$ cat src/rtl/alu_pkg.sv
// Shared definitions for the 8-bit execute/writeback datapath: opcodes,
// condition-code layout and opcode decode helpers.
package alu_pkg;

    localparam logic [3:0] OP_ADD    = 4'h0;
    localparam logic [3:0] OP_SUB    = 4'h1;
    localparam logic [3:0] OP_INC    = 4'h2;
    localparam logic [3:0] OP_NEG    = 4'h3;
    localparam logic [3:0] OP_NAND   = 4'h4;
    localparam logic [3:0] OP_XNOR   = 4'h5;
    localparam logic [3:0] OP_NOT    = 4'h6;
    localparam logic [3:0] OP_BMUL4  = 4'h7;
    localparam logic [3:0] OP_BDIV16 = 4'h8;
    localparam logic [3:0] OP_BMOD16 = 4'h9;
    localparam logic [3:0] OP_ROL    = 4'hA;
    localparam logic [3:0] OP_ROR    = 4'hB;
    localparam logic [3:0] OP_LDI    = 4'hC;

    localparam int CCR_C = 3;
    localparam int CCR_V = 2;
    localparam int CCR_N = 1;
    localparam int CCR_Z = 0;

    // Field order matches the CCR bit indices above.
    typedef struct packed {
        logic c;
        logic v;
        logic n;
        logic z;
    } flags_t;

    function automatic logic is_illegal(input logic [3:0] op);
        return op > OP_LDI;
    endfunction

    function automatic logic writes_reg(input logic [3:0] op);
        return !is_illegal(op);
    endfunction

endpackage

$ cat src/rtl/fu_bank_sel.sv
// Combinational functional-unit bank: evaluates one opcode on A/B/imm and
// produces the 8-bit result with its {C,V,N,Z} flags.
module fu_bank_sel
    import alu_pkg::*;
(
    input  logic [3:0] op,
    input  logic [7:0] a,
    input  logic [7:0] b,
    input  logic [7:0] imm,
    output logic [7:0] result,
    output flags_t     flags
);

    logic [7:0] bNot;
    logic [8:0] sum9;
    logic [7:0] low8;
    logic       carry;
    logic       ovf;
    logic       nzEn;

    assign bNot = ~b;

    // NOTE: every signal written here gets a default first so no path can
    // leave it unassigned and infer a latch.
    always_comb begin
        result = '0;
        sum9   = '0;
        low8   = '0;
        carry  = 1'b0;
        ovf    = 1'b0;
        nzEn   = 1'b1;
        case (op)
            OP_ADD: begin
                sum9   = {1'b0, a} + {1'b0, b};
                low8   = {1'b0, a[6:0]} + {1'b0, b[6:0]};
                result = sum9[7:0];
                carry  = sum9[8];
                ovf    = sum9[8] ^ low8[7];
            end
            OP_SUB: begin
                // low8[7] is the carry into bit 7, sum9[8] the carry out.
                sum9   = {1'b0, a} + {1'b0, bNot} + 9'd1;
                low8   = {1'b0, a[6:0]} + {1'b0, bNot[6:0]} + 8'd1;
                result = sum9[7:0];
                carry  = ~sum9[8];
                ovf    = sum9[8] ^ low8[7];
            end
            OP_INC: begin
                sum9   = {1'b0, a} + 9'd1;
                result = sum9[7:0];
                carry  = sum9[8];
                ovf    = (a == 8'h7F);
            end
            OP_NEG: begin
                result = ~a + 8'd1;
                carry  = (a == 8'h00);
                ovf    = (a == 8'h80);
            end
            OP_NAND:   result = ~(a & b);
            OP_XNOR:   result = ~(a ^ b);
            OP_NOT:    result = ~a;
            OP_BMUL4:  result = {b[5:0], 2'b00};
            OP_BDIV16: result = {{4{b[7]}}, b[7:4]};
            OP_BMOD16: result = {4'h0, b[3:0]};
            OP_ROL: begin
                result = {b[6:0], b[7]};
                nzEn   = 1'b0;
            end
            OP_ROR: begin
                result = {b[0], b[7:1]};
                nzEn   = 1'b0;
            end
            OP_LDI:    result = imm;
            default:   nzEn = 1'b0;
        endcase
        flags.c = carry;
        flags.v = ovf;
        flags.n = nzEn & result[7];
        flags.z = nzEn & (result == 8'h00);
    end

endmodule

$ cat src/rtl/alu_exec_wb.sv
// Execute/writeback stage: register file, operand forwarding, one EX
// register feeding the FU bank, valid/ready handshake and the CCR.
module alu_exec_wb
    import alu_pkg::*;
#(
    parameter int NREG = 4
) (
    input  logic                    clk,
    input  logic                    rst_n,
    input  logic                    in_valid,
    output logic                    in_ready,
    input  logic [3:0]              in_op,
    input  logic [$clog2(NREG)-1:0] in_rd,
    input  logic [$clog2(NREG)-1:0] in_ra,
    input  logic [$clog2(NREG)-1:0] in_rb,
    input  logic [7:0]              in_imm,
    output logic                    out_valid,
    input  logic                    out_ready,
    output logic [$clog2(NREG)-1:0] out_rd,
    output logic [7:0]              out_result,
    output logic [3:0]              out_flags,
    output logic [3:0]              ccr,
    output logic                    err_illegal,
    input  logic [$clog2(NREG)-1:0] dbg_sel,
    output logic [7:0]              dbg_data
);

    localparam int RW = $clog2(NREG);

    logic [7:0]    rf [NREG];
    logic          exValid;
    logic [3:0]    exOp;
    logic [RW-1:0] exRd;
    logic [7:0]    exA;
    logic [7:0]    exB;
    logic [7:0]    exImm;
    logic [7:0]    fuResult;
    flags_t        fuFlags;
    logic          exWrites;
    logic          accept;
    logic          commit;
    logic [7:0]    opA;
    logic [7:0]    opB;

    fu_bank_sel u_fu (
        .op     (exOp),
        .a      (exA),
        .b      (exB),
        .imm    (exImm),
        .result (fuResult),
        .flags  (fuFlags)
    );

    assign in_ready = !exValid || out_ready;
    assign accept   = in_valid && in_ready;
    assign commit   = exValid && out_ready;
    assign exWrites = exValid && writes_reg(exOp);

    // The register file is not yet updated on a commit edge, so the EX
    // result must be forwarded even when that op commits this cycle.
    assign opA = (exWrites && exRd == in_ra) ? fuResult : rf[in_ra];
    assign opB = (exWrites && exRd == in_rb) ? fuResult : rf[in_rb];

    assign out_valid  = exValid;
    assign out_rd     = exRd;
    assign out_result = fuResult;
    assign out_flags  = (is_illegal(exOp) || exOp == OP_LDI) ? ccr : fuFlags;
    assign dbg_data   = rf[dbg_sel];

    // NOTE: state updates use non-blocking assignments so every register
    // samples pre-edge values regardless of statement order.
    always_ff @(posedge clk or negedge rst_n) begin
        if (!rst_n) begin
            // NOTE: the small register file is architecturally cleared by
            // reset, so it lives in flops with an async reset, not a RAM.
            for (int i = 0; i < NREG; i++) rf[i] <= '0;
            exValid     <= 1'b0;
            exOp        <= '0;
            exRd        <= '0;
            exA         <= '0;
            exB         <= '0;
            exImm       <= '0;
            ccr         <= '0;
            err_illegal <= 1'b0;
        end else begin
            err_illegal <= commit && is_illegal(exOp);
            if (commit) begin
                if (writes_reg(exOp)) rf[exRd] <= fuResult;
                ccr <= out_flags;
            end
            if (accept) begin
                exValid <= 1'b1;
                exOp    <= in_op;
                exRd    <= in_rd;
                exA     <= opA;
                exB     <= opB;
                exImm   <= in_imm;
            end else if (commit) begin
                exValid <= 1'b0;
            end
        end
    end

endmodule

$ cat config.mk
export PLATFORM = asap7
export DESIGN_NAME = alu_exec_wb
export DESIGN_NICKNAME = d
export VERILOG_FILES = /design/src/rtl/alu_pkg.sv /design/src/rtl/fu_bank_sel.sv /design/src/rtl/alu_exec_wb.sv
export SDC_FILE = /design/constraint.sdc
export NUM_CORES = 1
export LEC_CHECK = 0
export BUFFER_PORTS_ARGS = -buffer_cell BUFx2_ASAP7_75t_R
export CORE_MARGIN = 3
export CORE_UTILIZATION = 55
export CORNER = TC
export CTS_BUF_LIST = BUFx4_ASAP7_75t_R BUFx8_ASAP7_75t_R BUFx16f_ASAP7_75t_R
export CTS_CLUSTER_SIZE = 12
export DETAILED_ROUTE_END_ITERATION = 12
export PLACE_DENSITY_LB_ADDON = 0.08
export SYNTH_ARGS = -nofsm -noshare
export SYNTH_HDL_FRONTEND = slang
export SYNTH_SLANG_ARGS = --single-unit
export TNS_END_PERCENT = 1
$ cat constraint.sdc
# times in ps, capacitances in fF
create_clock -name clk -period 1700 [get_ports clk]
set_input_delay 340 -clock clk [delete_from_list [all_inputs] [get_ports clk]]
set_output_delay 340 -clock clk [all_outputs]
set_load 0.5 [all_outputs]
==> metrics.txt <==
max cap viols 0; Distinct cells, synth 46; outcome finished, final reports clean; cts hold-fix bufs 0; post-synth top area share 0.289; Ys Warns 1; Clock transition at path regs 23 ps; WL final 2280 µm; Area contributors post-synth DFFASRHQNx1, NAND2x1, OA211x2; Skew-Pair Late Insertion Delay 65 ps; PD cells 3320 nW/µm²; VDD IR max 0.928 mV; critical path peak fanout 30; total track usage 0.0768; gr ovfl total 0; postcts setup bufs 0; crit path kind register to output port; Final min period 974 ps; Layout Cells excl Fill 875; Final Slew Violations 0; DR vias 7250; HPWL Detailed 1670 µm; final setup violating endpoints 0; top_reg_cell synth DFFASRHQNx1; most frequent CP cell OR5x1; antenna viol nets, final 0; die area 351 µm²; IO buf count 52; share of the yosys chip area belonging to registers 0.289; most frequent cells after synthesis NAND2x1, DFFASRHQNx1, AO21x1; cell with the most instances after synthesis NAND2x1; clock buffer count from CTS 9; Hold Vio Cnt, Final 0; fin util 0.599; max_slew headroom 0.200; WL/cell 2.60 µm; DR iter-0 viols 299; Chip Height 18.7 µm; Post-Route Setup TNS 0 ps; CTS tree built; buffer depth of the longest clock path 2; Die Wd 18.7 µm; Setup Skew 4.61 ps; Initial Util 0.567; Syn Std Cell Area 89.3 µm²; vias in the first global route 6349; RD Place Congestion 0.585; Post-Syn Instances 712; vias per cell 8.29; Post-CTS Resized 0; Clock Root Buffer BUFx4; first-pass GRT wire length 3460 µm; fin crit share 0.573; Seq cells post-synth 68; Row Count 46; # clock sinks 68; setup ws final 726 ps; H-tree depth 3; fmax 1.03 GHz; cell family with most CP delay simple AND/OR/NAND/NOR gates; fillers 883; sequence of cells on the critical path INVx2, AND4x2, AO32x1, AO221x1, OR4x1, OR5x1, OR5x1, OAI21x1, BUFx2; Setup crit end kind output port; Async S/R FF share, synth 1.00; WP data required 1360 ps; Leak Pwr 63.0 nW; Synth area leader DFFASRHQNx1; core area 158 µm²; IO Pins 53; syn_area_per_cell 0.125 µm²; crit path buf inv count 2; slowest cell on the critical path DFFASRHQNx1; Area Growth Syn to Fin 5.78%; Worst-Margin Slew 256 ps; # DRC 0; Detailed Routing Iterations Pass 1 4; unrepaired setup endpoints after global routing no; hold crit path type register to register; max incr delay on CP 165 ps; Worst Path Arrival 634 ps; # diodes 0; # nets final 806; CP Launch Type register; share of cells above drive strength 1 0.333; dpl ws 806 ps; pin count of the biggest net entering global routing 69; placed cells 859
[area by class of cell]
type	count	area [µm²]	share of cell area
well taps	92	2.68	0.0284
clock buffers	12	1.44	0.0153
tie cells	68	2.97	0.0315
inverters	61	2.76	0.0292
clock inverters	4	0.262	0.00278
flip-flops and latches	68	25.8	0.273
repair buffers	53	3.88	0.0410
multi-input cells	517	54.7	0.579
[final timing paths]
kind,to,start,depth (start not counted),slack (ps)
worst min-delay path,rf[17],rf[17],2,70
min in group asynchronous,err_illegal,rst_n,2,311
worst max-delay path,out_flags[0],exOp[0],9,726
worst min register to register,rf[17],rf[17],2,70
worst max register to register,ccr[0],exOp[0],8,1129
max in group asynchronous,rf[5],rst_n,2,1322
[registers in the layout (all words and copies together), names as in the netlist]
register,count
out_valid,1
out_rd,2
exA,8
exB,8
exImm,8
err_illegal,1
ccr,4
rf,32
exOp,4
[placed cells by master, fill, tap and decap left out, types with 11 or more instances in the layout]
cell type / instances
AND2x2: 18
AND3x1: 21
AO21x1: 59
AO221x1: 13
AO32x1: 12
BUFx2: 52
DFFASRHQNx1: 68
INVx1: 56
MAJx2: 12
NAND2x1: 97
NOR2x1: 14
OA211x2: 57
OA21x2: 51
OAI21x1: 11
OR3x1: 45
OR4x1: 14
TIEHIx1: 68
XNOR2x2: 16
[logic make-up (layout without fill, tap and decap cells)]
kind of cell               count (synthesis)  count (layout)  synth area share
other                                      1              68          0.000490
DFF                                       68              68             0.289
adders and majority gates                 16              16            0.0268
AOI/OAI and AO/OA                        231             231             0.286
and+or+nand+nor                          245             245             0.254
xor gates and xnor gates                  25              25            0.0454
buffers and inverters                    126             130            0.0984
[routing by layer]
layer / track usage / routed length (µm) / vias up / share of wire
M7: 0 / 0 / - / 0
M6: 0 / 0 / 0 / 0
M5: 0.0242 / 107 / 0 / 0.047
M4: 0.0265 / 310 / 73 / 0.14
M3: 0.159 / 1130 / 633 / 0.50
M2: 0.162 / 729 / 3971 / 0.32
M1: - / - / 2573 / -
[power breakdown]
group | total (mW) | switching (mW) | internal [mW]
combinational | 0.177 | 0.0820 | 0.0953
clock | 0.0338 | 0.0176 | 0.0161
sequential | 0.103 | 0.0335 | 0.0692
[metrics by stage]
stage                     total power [mW]  cell area, µm²  hold WS (ps)
after floorplan                      0.260            92.2          67.9
final                                0.314            94.5          70.3
after detailed placement             0.280            92.8          70.5
after global routing                 0.325            94.5          71.8
after CTS                            0.313            94.5          70.4
after global placement               0.278            92.8          69.7
[worst reg2reg max path: stages (launching register included)]
cell,delay (ps)
DFFASRHQNx1,165
INVx2,83
AND4x2,46
AO32x1,35
AO221x1,31
OR4x1,66
OR5x1,52
OR5x1,59
OAI21x1,18
Note: power is estimated with default switching activity, not from simulation.
